File: config.mk
export PLATFORM = ihp-sg13g2
export DESIGN_NAME = spi_frame_parser_flat
export DESIGN_NICKNAME = d
export VERILOG_FILES = /design/src/rtl/spi_frame_pkg.sv /design/src/rtl/spi_frame_parser_if.sv /design/src/rtl/spi_frame_buf.sv /design/src/rtl/spi_frame_parser.sv /design/src/flat_wrapper.sv
export SDC_FILE = /design/constraint.sdc
export NUM_CORES = 1
export LEC_CHECK = 0
export ABC_AREA = 1
export BUFFER_PORTS_ARGS = -buffer_cell sg13g2_buf_1
export CAP_MARGIN = 30
export CELL_PAD_IN_SITES_DETAIL_PLACEMENT = 0
export CELL_PAD_IN_SITES_GLOBAL_PLACEMENT = 1
export CORE_AREA = 18 18 200 203
export CTS_CLUSTER_SIZE = 8
export DETAILED_ROUTE_END_ITERATION = 6
export DIE_AREA = 0 0 218 221
export GPL_TIMING_DRIVEN = 0
export PLACE_DENSITY = 0.84
export SLEW_MARGIN = 20
export SYNTH_ARGS = -nofsm -noshare
export SYNTH_HDL_FRONTEND = slang
export SYNTH_SLANG_ARGS = --single-unit
File: constraint.sdc
create_clock -name clk -period 1.7 [get_ports clk]
set_input_delay 0.34 -clock clk [delete_from_list [all_inputs] [get_ports clk]]
set_output_delay 0.34 -clock clk [all_outputs]
set_load 0.02 [all_outputs]
File: src/rtl/spi_frame_pkg.sv
// spi_frame_pkg: shared state encoding, error codes and default header for the SPI frame parser
package spi_frame_pkg;

    typedef enum logic [2:0] {
        IDLE,
        ADDR,
        LEN,
        PAYLOAD,
        CHK,
        WRITE
    } state_t;

    localparam logic [1:0] ERR_ABORT = 2'd0;
    localparam logic [1:0] ERR_CHK   = 2'd1;
    localparam logic [1:0] ERR_LEN   = 2'd2;
    localparam logic [1:0] ERR_OVR   = 2'd3;

    localparam logic [7:0] DEFAULT_HEADER = 8'hA5;

endpackage

File: src/rtl/spi_frame_parser_if.sv
// spi_frame_parser_if: byte stream in, register-write burst and frame status out
interface spi_frame_parser_if #(
    parameter int P_DATA_WIDTH = 8,
    parameter int P_ADDR_WIDTH = 8
) ();

    logic                    din_valid;
    logic [P_DATA_WIDTH-1:0] din;
    logic                    frame_abort;
    logic                    wr_en;
    logic [P_ADDR_WIDTH-1:0] wr_addr;
    logic [P_DATA_WIDTH-1:0] wr_data;
    logic                    frame_done;
    logic                    frame_err;
    logic [1:0]              err_code;

    modport master (
        output din_valid, din, frame_abort,
        input  wr_en, wr_addr, wr_data, frame_done, frame_err, err_code
    );

    modport slave (
        input  din_valid, din, frame_abort,
        output wr_en, wr_addr, wr_data, frame_done, frame_err, err_code
    );

endinterface

File: src/rtl/spi_frame_buf.sv
// spi_frame_buf: payload store, one synchronous write port and one combinational read port
module spi_frame_buf #(
    parameter int P_MAX_LEN    = 16,
    parameter int P_DATA_WIDTH = 8,
    parameter int BW           = (P_MAX_LEN > 1) ? $clog2(P_MAX_LEN) : 1
) (
    input  logic                    clk,
    input  logic                    we,
    input  logic [BW-1:0]           waddr,
    input  logic [P_DATA_WIDTH-1:0] wdata,
    input  logic [BW-1:0]           raddr,
    output logic [P_DATA_WIDTH-1:0] rdata
);

    logic [P_DATA_WIDTH-1:0] mem [P_MAX_LEN];

    // contents need no reset: a frame is only written out after all its bytes were stored
    always_ff @(posedge clk) begin
        if (we) mem[waddr] <= wdata;
    end

    assign rdata = mem[raddr];

endmodule

File: src/rtl/spi_frame_parser.sv
// spi_frame_parser: extracts HEADER/ADDR/LEN/payload/CHK frames and issues a checksum-gated write burst
module spi_frame_parser
    import spi_frame_pkg::*;
#(
    parameter int                      P_DATA_WIDTH = 8,
    parameter int                      P_ADDR_WIDTH = 8,
    parameter int                      P_MAX_LEN    = 16,
    parameter logic [P_DATA_WIDTH-1:0] P_HEADER     = P_DATA_WIDTH'(DEFAULT_HEADER),
    parameter int                      P_TIMEOUT    = 1024
) (
    input logic               clk,
    input logic               rst_n,
    spi_frame_parser_if.slave bus
);

    localparam int LW = $clog2(P_MAX_LEN + 1);
    localparam int BW = (P_MAX_LEN > 1) ? $clog2(P_MAX_LEN) : 1;
    localparam int TW = (P_TIMEOUT > 1) ? $clog2(P_TIMEOUT) : 1;
    localparam logic [TW-1:0]           T_LAST    = TW'(P_TIMEOUT - 1);
    localparam logic [P_DATA_WIDTH-1:0] MAX_LEN_B = P_DATA_WIDTH'(P_MAX_LEN);

    state_t                  state, state_n;
    logic [LW-1:0]           idx, idx_n, len, len_n;
    logic [P_ADDR_WIDTH-1:0] base, base_n, wr_addr_q, wr_addr_n;
    logic [P_DATA_WIDTH-1:0] chk, chk_n, wr_data_q, wr_data_n, rd_data;
    logic [TW-1:0]           tmo, tmo_n;
    logic                    ovr, ovr_n;
    logic                    wr_en_q, wr_en_n, done_q, done_n, err_q, err_n;
    logic [1:0]              code_q, code_n;
    logic                    buf_we, in_frame, last;

    spi_frame_buf #(
        .P_MAX_LEN   (P_MAX_LEN),
        .P_DATA_WIDTH(P_DATA_WIDTH),
        .BW          (BW)
    ) u_buf (
        .clk  (clk),
        .we   (buf_we),
        .waddr(BW'(idx)),
        .wdata(bus.din),
        .raddr(BW'(idx)),
        .rdata(rd_data)
    );

    // next-state and next-output logic; abort beats a same-cycle byte, a byte beats the timeout
    always_comb begin
        state_n   = state;
        idx_n     = idx;
        len_n     = len;
        base_n    = base;
        chk_n     = chk;
        tmo_n     = '0;
        ovr_n     = ovr;
        wr_en_n   = 1'b0;
        wr_addr_n = wr_addr_q;
        wr_data_n = wr_data_q;
        done_n    = 1'b0;
        err_n     = 1'b0;
        code_n    = code_q;
        buf_we    = 1'b0;
        in_frame  = state inside {ADDR, LEN, PAYLOAD, CHK};
        last      = (idx + LW'(1)) == len;
        if (in_frame && bus.frame_abort) begin
            err_n   = 1'b1;
            code_n  = ERR_ABORT;
            state_n = IDLE;
        end else if (in_frame && bus.din_valid) begin
            chk_n = chk ^ bus.din;
            case (state)
                ADDR: begin
                    base_n  = P_ADDR_WIDTH'(bus.din);
                    chk_n   = bus.din;
                    state_n = LEN;
                end
                LEN: begin
                    if (bus.din == '0 || bus.din > MAX_LEN_B) begin
                        err_n   = 1'b1;
                        code_n  = ERR_LEN;
                        state_n = IDLE;
                    end else begin
                        len_n   = LW'(bus.din);
                        idx_n   = '0;
                        state_n = PAYLOAD;
                    end
                end
                PAYLOAD: begin
                    buf_we  = 1'b1;
                    idx_n   = last ? '0 : idx + LW'(1);
                    state_n = last ? CHK : PAYLOAD;
                end
                default: begin
                    // idx is already 0 here, so rd_data is the first payload byte
                    if (bus.din == chk) begin
                        wr_en_n   = 1'b1;
                        wr_addr_n = base;
                        wr_data_n = rd_data;
                        idx_n     = LW'(1);
                        done_n    = len == LW'(1);
                        state_n   = done_n ? IDLE : WRITE;
                    end else begin
                        err_n   = 1'b1;
                        code_n  = ERR_CHK;
                        state_n = IDLE;
                    end
                end
            endcase
        end else if (in_frame && tmo == T_LAST) begin
            err_n   = 1'b1;
            code_n  = ERR_ABORT;
            state_n = IDLE;
        end else if (in_frame) begin
            tmo_n = tmo + TW'(1);
        end else if (state == WRITE) begin
            // bytes arriving during the burst are dropped but remembered as an overrun
            wr_en_n   = 1'b1;
            wr_addr_n = base + P_ADDR_WIDTH'(idx);
            wr_data_n = rd_data;
            idx_n     = idx + LW'(1);
            ovr_n     = ovr | bus.din_valid;
            if (last) begin
                done_n  = 1'b1;
                err_n   = ovr_n;
                code_n  = ovr_n ? ERR_OVR : code_q;
                state_n = IDLE;
            end
        end else begin
            ovr_n = 1'b0;
            if (bus.din_valid && bus.din == P_HEADER) state_n = ADDR;
        end
    end

    // state and registered outputs; asynchronous reset also cuts a burst in progress
    always_ff @(posedge clk or negedge rst_n) begin
        if (!rst_n) begin
            state     <= IDLE;
            idx       <= '0;
            len       <= '0;
            base      <= '0;
            chk       <= '0;
            tmo       <= '0;
            ovr       <= 1'b0;
            wr_en_q   <= 1'b0;
            wr_addr_q <= '0;
            wr_data_q <= '0;
            done_q    <= 1'b0;
            err_q     <= 1'b0;
            code_q    <= '0;
        end else begin
            state     <= state_n;
            idx       <= idx_n;
            len       <= len_n;
            base      <= base_n;
            chk       <= chk_n;
            tmo       <= tmo_n;
            ovr       <= ovr_n;
            wr_en_q   <= wr_en_n;
            wr_addr_q <= wr_addr_n;
            wr_data_q <= wr_data_n;
            done_q    <= done_n;
            err_q     <= err_n;
            code_q    <= code_n;
        end
    end

    assign bus.wr_en      = wr_en_q;
    assign bus.wr_addr    = wr_addr_q;
    assign bus.wr_data    = wr_data_q;
    assign bus.frame_done = done_q;
    assign bus.frame_err  = err_q;
    assign bus.err_code   = code_q;

endmodule

File: src/flat_wrapper.sv
// flat-port wrapper written by rule: the top's interface ports become plain ports
module spi_frame_parser_flat import spi_frame_pkg::*;
#(
    parameter int                      P_DATA_WIDTH = 8,
    parameter int                      P_ADDR_WIDTH = 8,
    parameter int                      P_MAX_LEN    = 16,
    parameter logic [P_DATA_WIDTH-1:0] P_HEADER     = P_DATA_WIDTH'(DEFAULT_HEADER),
    parameter int                      P_TIMEOUT    = 1024
)
  (clk, rst_n, bus_din_valid, bus_din, bus_frame_abort, bus_wr_en, bus_wr_addr, bus_wr_data, bus_frame_done, bus_frame_err, bus_err_code);
  spi_frame_parser_if #(.P_DATA_WIDTH(P_DATA_WIDTH), .P_ADDR_WIDTH(P_ADDR_WIDTH)) bus_i ();
  input logic clk;
  input logic rst_n;
  input wire logic [$bits(bus_i.din_valid)-1:0] bus_din_valid;
  input wire logic [$bits(bus_i.din)-1:0] bus_din;
  input wire logic [$bits(bus_i.frame_abort)-1:0] bus_frame_abort;
  output wire logic [$bits(bus_i.wr_en)-1:0] bus_wr_en;
  output wire logic [$bits(bus_i.wr_addr)-1:0] bus_wr_addr;
  output wire logic [$bits(bus_i.wr_data)-1:0] bus_wr_data;
  output wire logic [$bits(bus_i.frame_done)-1:0] bus_frame_done;
  output wire logic [$bits(bus_i.frame_err)-1:0] bus_frame_err;
  output wire logic [$bits(bus_i.err_code)-1:0] bus_err_code;
  assign bus_i.din_valid = bus_din_valid;
  assign bus_i.din = bus_din;
  assign bus_i.frame_abort = bus_frame_abort;
  assign bus_wr_en = bus_i.wr_en;
  assign bus_wr_addr = bus_i.wr_addr;
  assign bus_wr_data = bus_i.wr_data;
  assign bus_frame_done = bus_i.frame_done;
  assign bus_frame_err = bus_i.frame_err;
  assign bus_err_code = bus_i.err_code;
  spi_frame_parser #(.P_DATA_WIDTH(P_DATA_WIDTH), .P_ADDR_WIDTH(P_ADDR_WIDTH), .P_MAX_LEN(P_MAX_LEN), .P_HEADER(P_HEADER), .P_TIMEOUT(P_TIMEOUT)) u_core (.clk(clk), .rst_n(rst_n), .bus(bus_i));
endmodule
==> results.json, run 1 <==
{
  "cts_sinks": 189,
  "worstSetupPathType": "reg2reg",
  "synthCells": 958,
  "power_density_mw_per_mm2": 710,
  "r2r_start": "u_core.state[1]",
  "taps": 0,
  "peakVddDrop_uv": 8890,
  "yosysSeqAreaShare": 0.577,
  "grt_pass1_wl_um": 52600,
  "failed_checks": "fanout limit",
  "endpoint_kind": "flip-flop",
  "finalClockSkew_ps": 8.74,
  "die_w_um": 218,
  "outcome": "complete, but fails checks",
  "wl_per_cell_um": 27.5,
  "grt_max_degree": 17,
  "holdPathEnd": "u_core.bus.frame_done",
  "drtIter0Drc": 366,
  "cts.path.max_buffers": 3,
  "die_y_um": 221,
  "relSlewSlack": 0.860,
  "path_cells": "nor2_2 -> xnor2_1 -> nor2b_2 -> buf_8 -> nand2_2 -> buf_8 -> inv_8 -> nand2_2 -> nor2_2 -> buf_8 -> nand2_2 -> buf_4 -> buf_2 -> o21ai_1",
  "drv_cap": 0,
  "port_buffers": 30,
  "fin_crit_sh": 0.941,
  "leakage_nw": 942,
  "cts_tree": "done",
  "grt_antenna_before_repair": 0,
  "cp.arrival_ps": 1830,
  "ys_types": 30,
  "grt_pass1_vias": 7593,
  "drc_errors": 0,
  "setup_viol": 0,
  "yosysTopAreaCell": "dfrbpq_1",
  "syn_area_per_cell_um2": 16.7,
  "synth_flop_cell": "dfrbpq_1",
  "overflow": 0,
  "timing.rr.end": "u_core.u_buf.mem[2][3]",
  "reg2reg_depth": 14,
  "min_period_ps": 1600,
  "min_path_type": "in2reg",
  "htree_levels": 5,
  "cp.buffers_inverters": 6,
  "drv_fanout": 1,
  "slowest_stage": "dfrbpq_2",
  "clkSlewWorstSetupHoldPaths_ps": 30,
  "cts_inserted_buffers": 49,
  "worstMarginPinSlew_ps": 351,
  "start_util": 0.487,
  "clock.fmax_ghz": 0.625,
  "crit_path_start_kind": "flip-flop",
  "viasPerCell": 6.04,
  "syn_area_mm2": 0.0160,
  "slew_violations": 0,
  "yosys.area.top_type_share": 0.577,
  "hold_path_depth": 2,
  "fin_util": 0.598,
  "die_area_mm2": 0.0482,
  "ant_nets": 0,
  "first_pass_iters": 4,
  "io_pins": 33,
  "yosysWarnings": 1,
  "finalPower_mw": 14.0,
  "max_stage_delay_ps": 190,
  "hp-start": "bus_frame_abort",
  "drt-total-wl_um": 34800,
  "coreArea_mm2": 0.0329,
  "insertion_delay_ps": 370,
  "tns_ps": 0,
  "path_delay_family": "buffers and inverters",
  "critPathMaxFanout": 8,
  "cts_root_buffer": "buf_8",
  "ys_ff_latch": 189,
  "diodes": 0,
  "grt_usage": 0.0964,
  "fin_hold_ws_ps": 162,
  "place_hpwl_um": 25300,
  "hold_viol_final": 0,
  "fp-row-count": 48,
  "layout.nets": 1276,
  "syn2layout_area_growth_pct": 22.8,
  "required_ps": 1930,
  "reg2reg_slack_ps": 100,
  "synth_area_leaders": "dfrbpq_1 (58%), o21ai_1 (9.6%), nand2_1 (9.5%), a22oi_1 (4.6%), a21oi_1 (3.0%)",
  "gp_congestion": 0.474,
  "layout-drive-gt1-share": 0.125,
  "via_count": 7637
}
## registers in the layout, indices dropped and copies added, names as in the netlist
signal	cells
u_core.ovr	1
u_core.state	3
u_core.tmo	10
u_core.bus.wr_en	1
u_core.chk	8
u_core.idx	5
u_core.len	5
u_core.u_buf.mem	128
u_core.bus.frame_done	1
u_core.bus.wr_addr	8
u_core.base	8
u_core.bus.err_code	2
u_core.bus.wr_data	8
u_core.bus.frame_err	1
## Yosys cell counts, types with 2 or more instances
| master | n |
|---|---|
| nand4_1 | 3 |
| inv_2 | 3 |
| dfrbpq_1 | 189 |
| a21oi_1 | 53 |
| buf_2 | 9 |
| nand2_1 | 209 |
| o21ai_1 | 170 |
| nor4_1 | 10 |
| inv_1 | 45 |
| buf_1 | 31 |
| xor2_1 | 10 |
| nand2_2 | 24 |
| nor2_2 | 4 |
| xnor2_1 | 11 |
| a22oi_1 | 68 |
| nor2b_2 | 6 |
| nand3_1 | 16 |
| buf_4 | 19 |
| nor2_1 | 47 |
| buf_8 | 2 |
| nand2b_1 | 4 |
| nor3_1 | 17 |
## cell type report
| cell class | count | area (µm²) |
|---|---|---|
| buffer | 60 | 630 |
| clock buffer | 49 | 1500 |
| clock inverter | 3 | 16.3 |
| fill | 1719 | 13200 |
| inverter | 49 | 296 |
| multi-input combinational | 658 | 5920 |
| sequential | 189 | 9260 |
| tie | 128 | 929 |
| timing repair buffer | 129 | 1130 |
## power by group
part / total, mW / switching, mW / internal (mW)
sequential: 7.35 / 0.292 / 7.05
clock: 4.20 / 1.40 / 2.80
combinational: 2.44 / 1.63 / 0.818
total: 14.0 / 3.32 / 10.7
## stage by stage
| stage | setup WS (ps) | cells | cell area (µm²) |
|---|---|---|---|
| 3_5_place_dp | -617 | 1181 | 17700 |
| 4_1_cts | 8.98 | 1257 | 19500 |
| 5_1_grt | -18.4 | 1265 | 19700 |
| 6_report | 100 | 1265 | 19700 |
| 2_1_floorplan | 267 | 1085 | 17000 |
| 3_3_place_gp | -362 | 1115 | 17200 |
## cell families (layout without fill, tap and decap cells)
kind of cell,Yosys count,count (layout),synth area share
simple gates,344,344,0.172
compound gates,292,292,0.173
flops,189,189,0.577
buf+inv,110,290,0.0570
xor+xnor,21,21,0.0190
other cells,1,128,0.000453
mux,1,1,0.00113
## layout by cell type, fill, tap and decap left out, types with 2 or more instances in the layout
cell type and n:
nand2_1 208, dfrbpq_1 186, o21ai_1 170, buf_1 133, tiehi 128, a22oi_1 68, a21oi_1 49, inv_1 46
nor2_1 46, buf_8 43, buf_4 26, nand2_2 25, buf_2 20, nor3_1 16, nand3_1 16, buf_16 16
xnor2_1 11, xor2_1 10, nor4_1 7, nor2b_2 6, nor2_2 5, nand2b_1 4, a21oi_2 4, inv_2 3
nand4_1 3, nor4_2 3, dfrbpq_2 3, inv_4 2
## layer usage
layer	global-route usage	routed length [µm]
Metal3	0.153	15500
Metal4	0.00233	1480
Metal2	0.241	17900
Metal5	0	17
## worst max-delay path by stage
stage                    start                      end  slack [ps]  cells past startpoint
2_1_floorplan    bus_din_valid   u_core.u_buf.mem[5][0]         270                     11
3_3_place_gp             rst_n    u_core.bus.wr_data[4]        -360                      1
3_5_place_dp     bus_din_valid    u_core.bus.wr_data[1]        -620                     14
4_1_cts          u_core.idx[0]    u_core.bus.wr_data[6]           9                     10
5_1_grt        u_core.state[1]  u_core.u_buf.mem[10][4]         -20                     14
6_report       u_core.state[1]   u_core.u_buf.mem[2][3]         100                     14
## what timing repair did
action / 4_1_cts / 5_1_grt
setup buffers: 24 / 9
endpoints found under the setup margin: 147 / 136
pin swaps: 4 / 4
cloned: 0 / 0
hold buffers: 0 / 0
gates resized for setup: 36 / 21
(Power assumes the default switching activity.)
==> run 2, diff against run 1 <==
CORE_AREA = 18 18 193 196   (was 18 18 200 203)
DIE_AREA = 0 0 211 214   (was 0 0 218 221)
PLACE_DENSITY = 0.89   (was 0.84)
SKIP_CTS_REPAIR_TIMING = 1   (was unset)
clock period = 2 ns   (was 1.7 ns; I/O delays follow)
==> run 2 against run 1 <==
The run still ends with fanout limit unresolved; critical path depth rose by 1; combinational power down 17%; utilization grew 4.1 points; highest routed layer is now Metal4; clock power decreased by 15%; non-clock buffer count shrank 15; register-to-register slack better by 20 ps; clock skew fell by 3.2 ps; worst setup slack improved by 23 ps; die area fell by 6.3%; largest cell class unchanged; via count increased by 2.0%; hold slack improved by 64 ps.
==> results.json, run 2 (same netlist as run 1, synthesis figures left out) <==
{
  "outcome": "complete, but fails checks",
  "failed_checks": "fanout limit",
  "port_buffers": 30,
  "metal4_wirelength_um": 2060,
  "clkSlewWorstSetupHoldPaths_ps": 30,
  "finalPower_mw": 11.8,
  "layout.nets": 1261,
  "fin_util": 0.639,
  "leakage_nw": 795,
  "worstSetupPathType": "reg2reg",
  "path_delay_family": "buffers and inverters",
  "cts_tree": "done",
  "cts_inserted_buffers": 49,
  "cts.path.max_buffers": 3,
  "min_period_ps": 1880,
  "slew_violations": 0,
  "grt_max_degree": 17,
  "drt-total-wl_um": 34200,
  "min_path_type": "in2reg",
  "overflow": 0,
  "clock.fmax_ghz": 0.533,
  "syn2layout_area_growth_pct": 21.1,
  "drv_cap": 0,
  "final_cell_mix": "nand2_1 (209), dfrbpq_1 (189), o21ai_1 (170)",
  "die_y_um": 214,
  "cts_root_buffer": "buf_8",
  "taps": 0,
  "drtIter0Drc": 570,
  "peakVddDrop_uv": 13200,
  "layout-drive-gt1-share": 0.112,
  "fillers": 1535,
  "fp-row-count": 46,
  "drc_errors": 0,
  "cp.buffers_inverters": 7,
  "critPathMaxFanout": 8,
  "power_density_mw_per_mm2": 610,
  "grt_usage": 0.101,
  "pre_cts_ws_ps": -398,
  "viasPerCell": 6.23,
  "endpoint_kind": "flip-flop",
  "largestRegisters": "u_core.u_buf.mem: 128 flops, u_core.tmo: 10 flops",
  "insertion_delay_ps": 370,
  "die_w_um": 211,
  "drv_fanout": 1,
  "via_count": 7788,
  "start_util": 0.528,
  "multi_input_area_mm2": 0.00586,
  "fin_crit_sh": 0.938,
  "final_cells": 1250,
  "first_pass_iters": 5,
  "regMostFlops": "u_core.u_buf.mem",
  "metal2_length_um": 17100,
  "die_area_mm2": 0.0452,
  "required_ps": 2230,
  "gp_congestion": 0.456,
  "worstMarginPinSlew_ps": 356,
  "cp.arrival_ps": 2110,
  "place_hpwl_um": 25000,
  "final_common_cell": "nand2_1",
  "dpl.cell_count": 1182,
  "diodes": 0,
  "setup_slack_ps": 123,
  "hold_viol_final": 0,
  "max_stage_delay_ps": 230,
  "wl_per_cell_um": 27.3,
  "slowest_stage": "dfrbpq_1",
  "cts_sinks": 189,
  "crit_path_start_kind": "flip-flop",
  "seq_area_mm2": 0.00926,
  "tns_ps": 0,
  "largest_reg_flops": 128,
  "coreArea_mm2": 0.0304,
  "setup_viol": 0,
  "path_cells": "nor2_2 -> xnor2_1 -> nor2b_2 -> buf_8 -> buf_2 -> nand2_2 -> buf_8 -> inv_8 -> nand2_2 -> nor2b_2 -> buf_8 -> nand2_2 -> buf_4 -> buf_1 -> o21ai_1",
  "grt_antenna_before_repair": 0,
  "grt_pass1_wl_um": 52000,
  "grt_pass1_vias": 7674,
  "htree_levels": 5,
  "finalClockSkew_ps": 5.57,
  "ant_nets": 0,
  "io_pins": 33,
  "route.metal3.wl_um": 15100,
  "relSlewSlack": 0.858
}
==> run 2: routing by layer <==
layer   vias to the layer above  part of all wire  track usage
Metal5                        -                 0            0
Metal4                        0             0.060      0.00667
Metal3                      293              0.44        0.158
Metal2                     3618              0.50        0.253
Metal1                     3877                 -            -
==> run 2: worst paths after layout <==
path,from,endpoint,slack (ps),depth (start not counted)
worst max-delay path,u_core.state[1],u_core.u_buf.mem[0][5],120,15
worst min register to register,u_core.tmo[0],u_core.tmo[0],270,1
worst min-delay path,bus_frame_abort,u_core.bus.frame_done,230,2
min in group asynchronous,rst_n,u_core.bus.wr_addr[5],340,2
worst max register to register,u_core.state[1],u_core.u_buf.mem[0][5],120,15
max in group asynchronous,rst_n,u_core.tmo[8],850,5
==> run 2: report_power, final <==
part           internal (mW)  switching, mW  total, mW
Sequential              5.99          0.252       6.25
Combinational          0.672           1.36       2.03
Clock                   2.38           1.19       3.57
Total                   9.04           2.80       11.8
==> run 2: through the flow <==
| stage | hold slack [ps] | area, µm² |
|---|---|---|
| finish | 226 | 19400 |
| global route | 196 | 19400 |
| CTS | 196 | 19200 |
| detailed placement | 269 | 17700 |
| global placement | 257 | 17200 |
| floorplan | 246 | 17000 |
==> run 2: area by class of cell <==
cell class	count	share of cell area
Clock inverter	3	0.000841
Clock buffer	49	0.0775
Multi-Input combinational cell	658	0.302
Inverter	49	0.0150
Buffer	61	0.0324
Sequential cell	189	0.477
Tie cell	128	0.0479
Timing Repair Buffer	113	0.0475
==> run 3, diff against run 2 <==
CELL_PAD_IN_SITES_DETAIL_PLACEMENT = 2   (was 0)
CELL_PAD_IN_SITES_GLOBAL_PLACEMENT = 2   (was 1)
CORE_AREA = 18 18 208 211   (was 18 18 193 196)
DIE_AREA = 0 0 226 229   (was 0 0 211 214)
PLACE_DENSITY = 0.9   (was 0.89)
==> run 3 against run 2 <==
The flow finishes with violations (fanout limit, setup timing); die area rose by 15%; critical path depth is 1 higher; cell area is 2.1% higher; utilization fell by 8.6 points; sequential power up 1%.
==> results.json, run 3 (same netlist as run 1, synthesis figures left out) <==
{
  "required_ps": 2240,
  "grt_usage": 0.118,
  "htree_levels": 5,
  "critPathMaxFanout": 8,
  "drtIter0Drc": 912,
  "taps": 0,
  "reg2reg_slack_ps": -60,
  "drv_fanout": 1,
  "min_path_type": "in2async",
  "min_period_ps": 2060,
  "io_pins": 33,
  "coreArea_mm2": 0.0358,
  "pwr-share-seq": 0.501,
  "die_w_um": 226,
  "pwr-share-comb": 0.201,
  "largest_reg_flops": 128,
  "start_util": 0.447,
  "pre_cts_ws_ps": -516,
  "cts_inserted_buffers": 49,
  "via_count": 9176,
  "wl_per_cell_um": 43.6,
  "top_layer": "Metal5",
  "metal4_wirelength_um": 4760,
  "viasPerCell": 7.10,
  "path_cells": "nor2_2 -> xnor2_1 -> nor2b_2 -> buf_8 -> buf_8 -> nand2_2 -> buf_8 -> buf_8 -> inv_8 -> nand2_2 -> nor2_2 -> buf_8 -> nand2_2 -> buf_4 -> buf_2 -> o21ai_1",
  "peakVddDrop_uv": 18800,
  "failed_checks": "fanout limit, setup timing",
  "route.metal3.wl_um": 21000,
  "cts_sinks": 189,
  "cp.arrival_ps": 2290,
  "insertion_delay_ps": 400,
  "syn2layout_area_growth_pct": 23.6,
  "first_pass_iters": 5,
  "port_buffers": 30,
  "grt_pass1_wl_um": 67800,
  "fin_hold_ws_ps": 280,
  "gp_congestion": 0.436,
  "r2r_start": "u_core.state[0]",
  "layout.nets": 1303,
  "grt_antenna_before_repair": 0,
  "fp-row-count": 50,
  "critPathMostFrequentCell": "buf_8",
  "fin_crit_sh": 1.03,
  "timing.rr.end": "u_core.u_buf.mem[10][6]",
  "largestRegisters": "u_core.u_buf.mem: 128 flops, u_core.tmo: 10 flops",
  "p_clk_frac": 0.298,
  "relSlewSlack": 0.819,
  "place_hpwl_um": 30600,
  "setup_slack_ps": -57.9,
  "crit_path_start_kind": "flip-flop",
  "die_y_um": 229,
  "finalClockSkew_ps": 21.1,
  "endpoint_kind": "flip-flop",
  "diodes": 0,
  "ant_nets": 0,
  "outcome": "complete, but fails checks",
  "setup_viol": 15,
  "cts_tree": "done",
  "p_int_mw": 9.07,
  "layout-drive-gt1-share": 0.117,
  "grt_max_degree": 17,
  "worstMarginPinSlew_ps": 454,
  "slowest_stage": "dfrbpq_2",
  "cts_root_buffer": "buf_8",
  "path_delay_family": "buffers and inverters",
  "switching_share": 0.279,
  "drt-total-wl_um": 56400,
  "metal2_length_um": 30600,
  "die_area_mm2": 0.0518,
  "p_sw_mw": 3.51,
  "power_density_mw_per_mm2": 635,
  "grt_pass1_vias": 8465,
  "clkSlewWorstSetupHoldPaths_ps": 30,
  "max_stage_delay_ps": 220,
  "cts.path.max_buffers": 3,
  "hold_viol_final": 0,
  "tns_ps": -315,
  "final_cell_mix": "nand2_1 (208), dfrbpq_1 (186), o21ai_1 (170)",
  "leakage_nw": 1090,
  "drv_cap": 0,
  "final_common_cell": "nand2_1",
  "slew_violations": 0,
  "reg2reg_depth": 16,
  "drc_errors": 0,
  "cp.buffers_inverters": 8,
  "worstSetupPathType": "reg2reg",
  "regMostFlops": "u_core.u_buf.mem",
  "clock.fmax_ghz": 0.486,
  "overflow": 0
}
## run 3: changes by cell type in the layout (fill, tap and decap cells not counted), moves of 2 or more
| cell | before | now |
|---|---|---|
| dfrbpq_2 | 0 | 3 |
| buf_1 | 123 | 161 |
| buf_2 | 25 | 22 |
| nor4_2 | 0 | 2 |
| buf_8 | 39 | 42 |
| buf_4 | 20 | 24 |
| nor4_1 | 10 | 8 |
| dfrbpq_1 | 189 | 186 |
## run 3: per-stage QoR
stage	instances	total power, mW	util	area, µm²
after floorplan	1085	7.57	-	17000
after global placement	1115	8.16	0.479	17200
after detailed placement	1180	8.38	0.492	17600
after CTS	1232	12.1	0.535	19200
after global routing	1292	12.9	0.553	19800
final	1292	12.6	0.553	19800
## run 3: layer usage
metal / up-vias / global-route usage
Metal3: 540 / 0.160
Metal2: 4665 / 0.325
Metal1: 3965 / -
Metal4: 6 / 0.00722
Metal5: - / 0
## run 3: layout make-up
class | count | area, µm²
Inverter | 49 | 287
Sequential cell | 189 | 9260
Clock inverter | 3 | 16.3
Multi-Input combinational cell | 658 | 5890
Tie cell | 128 | 929
Clock buffer | 49 | 1500
Fill cell | 2191 | 16000
Buffer | 61 | 639
Timing Repair Buffer | 155 | 1290
## run 3: power groups by stage
stage          Combinational (mW)  Sequential [mW]  Clock [mW]
2_1_floorplan                1.29             6.28           0
3_3_place_gp                 1.88             6.28           0
3_5_place_dp                 2.08             6.30           0
4_1_cts                      2.21             6.27        3.63
5_1_grt                      2.69             6.34        3.89
6_report                     2.53             6.31        3.75
## run 3: worst max path at each step
stage / startpoint / endpoint / slack (ps) / depth (start not counted)
floorplan: bus_din_valid / u_core.u_buf.mem[5][0] / 510 / 11
global placement: rst_n / u_core.bus.wr_data[3] / -180 / 1
detailed placement: bus_din_valid / u_core.u_buf.mem[7][1] / -520 / 14
CTS: u_core.state[0] / u_core.bus.wr_data[4] / -620 / 15
global route: u_core.idx[3] / u_core.state[0] / -190 / 15
finish: u_core.state[0] / u_core.u_buf.mem[10][6] / -60 / 16
